$ cat config.mk
export PLATFORM = asap7
export DESIGN_NAME = clb_cfg_loader
export DESIGN_NICKNAME = d
export VERILOG_FILES = /design/src/rtl/clb_cfg_pkg.sv /design/src/rtl/cfg_sync_detect.sv /design/src/rtl/clb_cfg_loader.sv
export SDC_FILE = /design/constraint.sdc
export NUM_CORES = 1
export LEC_CHECK = 0
export BUFFER_PORTS_ARGS = -buffer_cell BUFx2_ASAP7_75t_R
export CAP_MARGIN = 30
export CORE_MARGIN = 0.5
export CORE_UTILIZATION = 30
export CORNER = TC
export CTS_BUF_LIST = BUFx2_ASAP7_75t_R
export DETAILED_ROUTE_END_ITERATION = 16
export GPL_TIMING_DRIVEN = 0
export PLACE_DENSITY = 0.6
export RECOVER_POWER = 25
export SLEW_MARGIN = 20
export SYNTH_ARGS = -nofsm -noshare
export SYNTH_HDL_FRONTEND = slang
export SYNTH_SLANG_ARGS = --single-unit
$ cat constraint.sdc
# times in ps, capacitances in fF
create_clock -name K -period 710 [get_ports K]
set_input_delay 177.5 -clock K [delete_from_list [all_inputs] [get_ports K]]
set_output_delay 177.5 -clock K [all_outputs]
set_load 1 [all_outputs]
$ cat src/rtl/clb_cfg_pkg.sv
// Shared definitions for the CLB configuration loader and the CLB-side register decode:
// loader states, default sizes, sync preamble and the configuration word field layout.
package clb_cfg_pkg;

    localparam int         CFG_W  = 38;
    localparam int         ADDR_W = 8;
    localparam logic [7:0] SYNC   = 8'hB2;

    typedef enum logic [2:0] {
        S_HUNT,
        S_HDR,
        S_DATA,
        S_PAR,
        S_DONE,
        S_ERROR
    } state_t;

    // Field LSB positions inside a configuration word
    localparam int LUT_LSB         = 0;
    localparam int LUT_W           = 16;
    localparam int COMBO_LSB       = 16;
    localparam int COMBO_W         = 2;
    localparam int MUX_SEL_W       = 2;
    localparam int MUX2_LSB        = 18;
    localparam int MUX3_LSB        = 20;
    localparam int MUX4_LSB        = 22;
    localparam int MUX5_LSB        = 24;
    localparam int MUX6_LSB        = 26;
    localparam int O2M1_0_BIT      = 28;
    localparam int O2M2_0_BIT      = 29;
    localparam int O2M3_0_BIT      = 30;
    localparam int O2M1_1_BIT      = 31;
    localparam int O2M2_1_BIT      = 32;
    localparam int O2M3_1_BIT      = 33;
    localparam int DQMUX1_BIT      = 34;
    localparam int DQMUX2_BIT      = 35;
    localparam int FLOPORLATCH_BIT = 36;
    localparam int QINIT_BIT       = 37;

    function automatic logic [LUT_W-1:0] cfg_lut_mem(input logic [CFG_W-1:0] w);
        return w[LUT_LSB +: LUT_W];
    endfunction

    function automatic logic [COMBO_W-1:0] cfg_comboption(input logic [CFG_W-1:0] w);
        return w[COMBO_LSB +: COMBO_W];
    endfunction

    // Select field of mux n (2..6); the fields are packed contiguously from MUX2_LSB
    function automatic logic [MUX_SEL_W-1:0] cfg_mux_sel(input logic [CFG_W-1:0] w,
                                                         input int                n);
        return w[MUX2_LSB + MUX_SEL_W * (n - 2) +: MUX_SEL_W];
    endfunction

endpackage

$ cat src/rtl/cfg_sync_detect.sv
// Preamble hunter: keeps the last seven accepted bits and flags when they plus the
// current bit equal the sync pattern, so the match is seen on the 8th bit itself.
module cfg_sync_detect #(
    parameter logic [7:0] PATTERN = clb_cfg_pkg::SYNC
) (
    input  logic clk,
    input  logic rst,
    input  logic en,
    input  logic din,
    output logic match
);

    logic [6:0] win_p0;
    logic [7:0] win_nx;

    assign win_nx = {win_p0, din};
    assign match  = en && (win_nx == PATTERN);

    // The window is never cleared on a mismatch, so overlapping preambles are found
    always_ff @(posedge clk) begin
        if (rst) begin
            win_p0 <= '0;
        end else if (en) begin
            win_p0 <= win_nx[6:0];
        end
    end

endmodule

$ cat src/rtl/clb_cfg_loader.sv
// CLB configuration loader: finds the sync preamble in a serial stream, reads a frame
// count, then writes one even-parity-checked configuration word per CLB.
module clb_cfg_loader #(
    parameter int         CFG_W  = clb_cfg_pkg::CFG_W,
    parameter int         ADDR_W = clb_cfg_pkg::ADDR_W,
    parameter logic [7:0] SYNC   = clb_cfg_pkg::SYNC
) (
    input  logic              K,
    input  logic              RST,
    input  logic              DIN,
    input  logic              DVALID,
    output logic [CFG_W-1:0]  CFG_DATA,
    output logic [ADDR_W-1:0] CFG_ADDR,
    output logic              CFG_WE,
    output logic              DONE,
    output logic              ERR
);
    import clb_cfg_pkg::*;

    localparam int               CNT_W     = $clog2((CFG_W > ADDR_W) ? CFG_W : ADDR_W);
    localparam logic [CNT_W-1:0] HDR_LAST  = CNT_W'(ADDR_W - 1);
    localparam logic [CNT_W-1:0] DATA_LAST = CNT_W'(CFG_W - 1);

    state_t state_q, state_nx;

    logic              sync_hit;
    logic [CNT_W-1:0]  cnt_p0;
    logic [ADDR_W-1:0] nfrm_p0;
    logic [ADDR_W-1:0] nfrm_shift;
    logic [CFG_W-1:0]  word_p0;
    logic              par_p0;
    logic [ADDR_W-1:0] addr_p0;
    logic              last_frm;

    logic              wr_ok;
    logic              done_d;
    logic              err_d;

    logic [CFG_W-1:0]  cfg_data_p1;
    logic [ADDR_W-1:0] cfg_addr_p1;
    logic              vld_p1;
    logic              done_p1;
    logic              err_p1;

    function automatic logic parity_ok(input logic acc, input logic pbit);
        return ~(acc ^ pbit);
    endfunction

    cfg_sync_detect #(
        .PATTERN(SYNC)
    ) u_sync (
        .clk  (K),
        .rst  (RST),
        .en   (DVALID && (state_q == S_HUNT)),
        .din  (DIN),
        .match(sync_hit)
    );

    assign nfrm_shift = {nfrm_p0[ADDR_W-2:0], DIN};
    assign last_frm   = ((addr_p0 + ADDR_W'(1)) == nfrm_p0);

    always_ff @(posedge K) begin
        if (RST) begin
            state_q <= S_HUNT;
        end else begin
            state_q <= state_nx;
        end
    end

    always_comb begin
        state_nx = state_q;
        case (state_q)
            S_HUNT: begin
                if (sync_hit) state_nx = S_HDR;
            end
            S_HDR: begin
                if (DVALID && (cnt_p0 == HDR_LAST))
                    state_nx = (nfrm_shift == '0) ? S_DONE : S_DATA;
            end
            S_DATA: begin
                if (DVALID && (cnt_p0 == DATA_LAST)) state_nx = S_PAR;
            end
            S_PAR: begin
                if (DVALID) begin
                    if (!parity_ok(par_p0, DIN)) state_nx = S_ERROR;
                    else if (last_frm)           state_nx = S_DONE;
                    else                         state_nx = S_DATA;
                end
            end
            S_DONE:  state_nx = S_DONE;
            S_ERROR: state_nx = S_ERROR;
            default: state_nx = S_HUNT;
        endcase
    end

    // After the last word, DONE follows the strobe cycle; an empty load raises it at once
    always_comb begin
        wr_ok  = 1'b0;
        done_d = 1'b0;
        err_d  = 1'b0;
        case (state_q)
            S_HDR: begin
                done_d = (state_nx == S_DONE);
            end
            S_PAR: begin
                wr_ok = DVALID && parity_ok(par_p0, DIN);
                err_d = (state_nx == S_ERROR);
            end
            S_DONE:  done_d = 1'b1;
            S_ERROR: err_d  = 1'b1;
            default: begin
                wr_ok  = 1'b0;
                done_d = 1'b0;
                err_d  = 1'b0;
            end
        endcase
    end

    // ---- stage p0: header / word deserialisation, advances only on accepted bits ----
    always_ff @(posedge K) begin
        if (RST) begin
            cnt_p0  <= '0;
            nfrm_p0 <= '0;
            word_p0 <= '0;
            par_p0  <= 1'b0;
            addr_p0 <= '0;
        end else begin
            if (wr_ok) addr_p0 <= addr_p0 + ADDR_W'(1);
            if (DVALID) begin
                case (state_q)
                    S_HDR: begin
                        nfrm_p0 <= nfrm_shift;
                        cnt_p0  <= (cnt_p0 == HDR_LAST) ? '0 : cnt_p0 + CNT_W'(1);
                        par_p0  <= 1'b0;
                    end
                    S_DATA: begin
                        word_p0 <= {word_p0[CFG_W-2:0], DIN};
                        par_p0  <= par_p0 ^ DIN;
                        cnt_p0  <= (cnt_p0 == DATA_LAST) ? '0 : cnt_p0 + CNT_W'(1);
                    end
                    S_PAR: begin
                        par_p0 <= 1'b0;
                        cnt_p0 <= '0;
                    end
                    default: begin
                        cnt_p0 <= cnt_p0;
                    end
                endcase
            end
        end
    end

    // ---- stage p1: registered outputs; data/address hold between strobes ----
    always_ff @(posedge K) begin
        if (RST) begin
            cfg_data_p1 <= '0;
            cfg_addr_p1 <= '0;
            vld_p1      <= 1'b0;
            done_p1     <= 1'b0;
            err_p1      <= 1'b0;
        end else begin
            vld_p1  <= wr_ok;
            done_p1 <= done_d;
            err_p1  <= err_d;
            if (wr_ok) begin
                cfg_data_p1 <= word_p0;
                cfg_addr_p1 <= addr_p0;
            end
        end
    end

    assign CFG_DATA = cfg_data_p1;
    assign CFG_ADDR = cfg_addr_p1;
    assign CFG_WE   = vld_p1;
    assign DONE     = done_p1;
    assign ERR      = err_p1;

endmodule

# Word-level counts from Yosys, hierarchy flattened
# Index checks and enable logic that the tools add are counted.
totals:
  wordCells: 56
  in_bits: 4
  reg_bits: 120
classes:
  reduce_logical: 14
  bitwise: 2
  eq_ne: 11
  n_mux: 15
  n_addsub: 2
ops:
  columns: ["cell", "n"]
  rows:
  - ["$mux 3", 7]
  - ["$pmux 3 s6", 1]
  - ["$pmux 6 s3", 1]
  - ["$eq 3x3->1 const B", 4]
  - ["$mux 6", 2]
  - ["$add 8x1->8 const B", 1]
  - ["$eq 8x8->1", 1]
  - ["$eq 8x8->1 const B", 1]
  - ["$logic_not 8->1", 1]
  - ["$reduce_and 2->1", 4]
  - ["$add 6x1->6 const B", 1]
  - ["$eq 3x2->1 const B", 2]
  - ["$eq 6x3->1 const B", 1]
  - ["$eq 6x6->1 const B", 1]
  - ["$pmux 1 s2", 3]
  - ["$logic_and 1x1->1", 5]
  - ["$eq 3x1->1 const B", 1]
  - ["$logic_not 3->1", 1]
  - ["$reduce_bool 3->1", 1]
  - ["$reduce_bool 2->1", 1]
  - ["$reduce_or 2->1", 1]
  - ["$mux 1", 1]
  - ["$not 1->1", 1]
  - ["$xor 1x1->1", 1]

# Logic depth before layout (Yosys ltp)
depth:
  ltp_word: 8
  ltp_mapped: 8

# By module
# A second synthesis with hierarchy kept.
unflattened:
  cells_unflattened: 575
  area_unflattened_um2: 75.889
by_module_without_submodules:
  columns: ["mod", "area_per_inst_um2", "instances", "cells_per_inst"]
  rows:
  - ["clb_cfg_loader", 71.719, 1, 544]
  - ["cfg_sync_detect", 4.170, 1, 31]

# Worst setup path before layout
# No wires, ideal clock.
synth_path:
  kind: "input-to-reg"
  startpoint: "input port DVALID"
  endpoint: "register state_q[1]"
  arrival_ps: 369.3
  required_ps: 689.9
  setup_ps: 20.1
  n_path_buf: 1
  cell_stages: 7
  path_slack_ps: 320.6
  path_cell_list: "BUFx6f NAND2x2 OR3x1 OR5x1 OA211x2 INVx1 OA211x2"
synth_between:
  elab_chain_cells: 4
  elab_cells_between_ends: 9
synth_lines:
  columns: ["item", "line_no", "text"]
  rows:
  - ["start: declaration", "clb_cfg_loader.sv:11", "input logic DVALID,"]
  - ["$logic_and 1x1->1", "clb_cfg_loader.sv:54", ".en (DVALID && (state_q == S_HUNT)),"]
  - ["$logic_and 1x1->1", "cfg_sync_detect.sv:17", "assign match = en && (win_nx == PATTERN);"]
  - ["$mux 3", "clb_cfg_loader.sv:74", "if (sync_hit) state_nx = S_HDR;"]
  - ["$pmux 3 s6 *", "clb_cfg_loader.sv:72", "case (state_q)"]
  - ["end signal: assignment", "clb_cfg_loader.sv:66", "state_q <= state_nx;"]
  - ["end: declaration", "clb_cfg_loader.sv:24", "state_t state_q, state_nx;"]
# Every way passes the cells marked *; elsewhere a longest branch is shown, timed or not.
# A chain may end at the register's enable or synchronous reset.

# Worst setup path in the final report
layout_path:
  startpoint: "register state_q[1]"
  endpoint: "register cfg_data_p1[27] (netlist: CFG_DATA[27])"
layout_between:
  elab_chain_cells: 2
layout_lines:
  columns: ["item", "line_no", "text"]
  rows:
  - ["$eq 3x2->1", "clb_cfg_loader.sv:101", "case (state_q)"]
  - ["$mux 1", "clb_cfg_loader.sv:101", null]
  - ["end signal: assignment", "clb_cfg_loader.sv:166", "cfg_data_p1 <= word_p0;"]
  - ["end: declaration", "clb_cfg_loader.sv:39", "logic [CFG_W-1:0] cfg_data_p1;"]
# No other way between the ends.

==> results_dict.tcl <==
set metrics [dict create \
    status "complete, no violations" \
    setup.worst_path.start_class "flip-flop" \
    crit_fanout 10 \
    power.density_mw_per_mm2 3764 \
    fin_skew_ps 7.284 \
    htreeDepth 4 \
    synthToLayoutAreaGrowth_pct 12.19 \
    yosys_register_bits 120 \
    rrSetupSlack_ps 339 \
    clock.fmax_mhz 2698 \
    cp_data_required_time_ps 778 \
    cts_setup_buffers 0 \
    grt_pass1_wl_um 2146 \
    wire_per_inst_um 1.655 \
    grt_max_degree 17 \
    root_buffer "BUFx2" \
    fp.coreArea_um2 253.8 \
    yosys_warnings 1 \
    synth_area_leaders "DFFHQNx1, OA211x2, NAND2x1" \
    stdcell_count 798 \
    drcViolationCount 0 \
    setup.worst_path.class "reg2reg" \
    yosysSeqAreaShare_pct 45.44 \
    syn_inst 598 \
    synthTopCellsByCount "DFFHQNx1, INVx1, NAND2x1, OA211x2, BUFx2" \
    cap_violations 0 \
    io_buffers 50 \
    hold_buffers 0 \
    synth.distinct_cells 32 \
    hold_depth 1 \
    vias 4967 \
    ant_nets 0 \
    routed_wl_um 1321 \
    clk_pin_slew_ps 38 \
    core.rowCount 59 \
    wl_m2_um 608 \
    r2r-end "CFG_DATA[27]" \
    drtIter0Drc 99 \
    num-nets-final 671 \
    cts_tree "built" \
    avgViaCountPerCell 6.224 \
    ys_async_sr_fraction_pct 0 \
    hpwl_um 962.7 \
    grt_use_total_pct 5.793 \
    hold_violations 0 \
    cts-resized-gates 0 \
    dr.pass1.iters 4 \
    drive_gt1_share_pct 39.41 \
    slew_viol_final 0 \
    synth_fp_nets 602 \
    ff2ff_path_depth 7 \
    die_area_um2 289.7 \
    yosysMostFrequentCell "DFFHQNx1" \
    dr_wl_m4_um 77 \
    hold_start "u_sync.win_p0[1]" \
    die_width_um 17.02 \
    crit_path_end_kind "flip-flop" \
    grt-ovfl-total 0 \
    relSlewSlack_pct 81.08 \
    min_to "u_sync.win_p0[2]" \
    hold_path.class "reg2reg" \
    dp.cells 766 \
    initial_core_util_pct 30.35 \
    io_pins 53 \
    synth.avg_cell_area_um2 0.1288 \
    finalCritPeriodShare_pct 52.20 \
    grt_pass1_vias 4568 \
    syn-cell-area_um2 77.01 \
    grt_setup_unrepaired "no" \
    gp_congestion 0.5264 \
    clkLatencyLatePin_ps 82 \
    arrival_ps 438 \
    diodes 0 \
    die_h_um 17.02 \
    final-setup-viol-count 0 \
    cts_buffers 17 \
    cts_sinks 120 \
    cts_max_path_buffers 2 \
    tns_ps 0 \
    power.leakage_uw 0.08885 \
    finalCriticalPeriod_ps 370.6 \
    synth_top_cell_by_area "DFFHQNx1" \
    tightestPinTransition_ps 60.54 \
    wl_m3_um 595 \
    peakVddDrop_v 0.001487 \
    synth_top_area_share_pct 45.44 \
    ys.flop_type "DFFHQNx1" \
    worstReg2RegStart "state_q[1]" \
    startpoint "state_q[1]" \
]
placed cells by master (no fill, tap or decap), types with 3 or more instances in the layout:
cell type,count
DFFHQNx1,120
INVx1,116
NAND2x1,106
BUFx2,103
OA211x2,103
OR3x1,14
AND2x2,11
OA21x2,11
XNOR2x2,10
AO21x1,10
AND3x1,8
OR4x1,8
NOR2x1,6
AOI21x1,6
INVx2,5
INVx4,5
XOR2x2,4
OR2x2,4
AND4x1,3
OAI22x1,3
INVx5,3
power breakdown:
part | switching (uW) | internal [uW]
logic | 5.40 | 2.91
clock network | 83.3 | 33.9
registers | 0.666 | 199
total | 89.4 | 236
per-stage QoR:
step / setup WS (ps) / cell area [um^2] / hold WS, ps / total power (uW) / util [%]
after floorplan: 320.6 / 77.01 / 56.64 / 215.7 / -
after global placement: 282.7 / 84.10 / 58.26 / 217.4 / 33.14
after detailed placement: 282.1 / 84.10 / 58.71 / 217.4 / 33.14
after CTS: 346.8 / 86.62 / 51.29 / 327.9 / 34.13
after global routing: 326.7 / 86.40 / 53.38 / 333.7 / 34.05
final: 339.4 / 86.40 / 51.76 / 325.2 / 34.05
flip-flops by register name, summed over array words and instances, names as in the netlist:
name and count:
cnt_p0 6, CFG_ADDR 8, CFG_DATA 38, state_q 3, par_p0 1, DONE 1
nfrm_p0 8, ERR 1, word_p0 38, u_sync.win_p0 7, CFG_WE 1, addr_p0 8
logic make-up (layout without fill, tap and decap cells):
logic type,after synthesis,after routing,synth area share [%]
flops,120,120,45.44
buf+inv,156,238,10.75
xor+xnor,16,16,3.370
compound gates,139,139,20.81
simple gates,167,167,19.63
layer usage:
layer	vias up	part of all wire (%)	track usage [%]
M7	-	0	0
M2	2665	46	13.95
M6	0	0	0
M1	2095	-	-
M5	0	3.0	1.997
M3	167	45	10.71
M4	40	5.8	1.865
area by class of cell:
type	count	area (um^2)
tap	118	3.441
clock buffer	17	1.239
timing repair buffer	50	3.645
fill	1247	167.4
buffer	39	3.003
clock inverter	15	1.283
inverter	117	5.132
sequential	120	34.99
multi-input combinational	322	33.67
worst max path at each step:
stage | cells past startpoint | end | slack (ps)
6_report | 7 | CFG_DATA[27] | 339
5_1_grt | 7 | CFG_DATA[21] | 327
4_1_cts | 2 | CFG_ADDR[7] | 347
2_1_floorplan | 7 | state_q[1] | 321
3_3_place_gp | 8 | addr_p0[2] | 283
3_5_place_dp | 8 | addr_p0[2] | 282
critical path, cell delays in order, from the launching register on:
cell and delay, ps:
DFFHQNx1 79, INVx1 44, AND3x1 45, AND3x1 28, BUFx2 33, BUFx2 48
BUFx2 41, OA211x2 31
No activity file was read; power rests on OpenSTA's default activity.
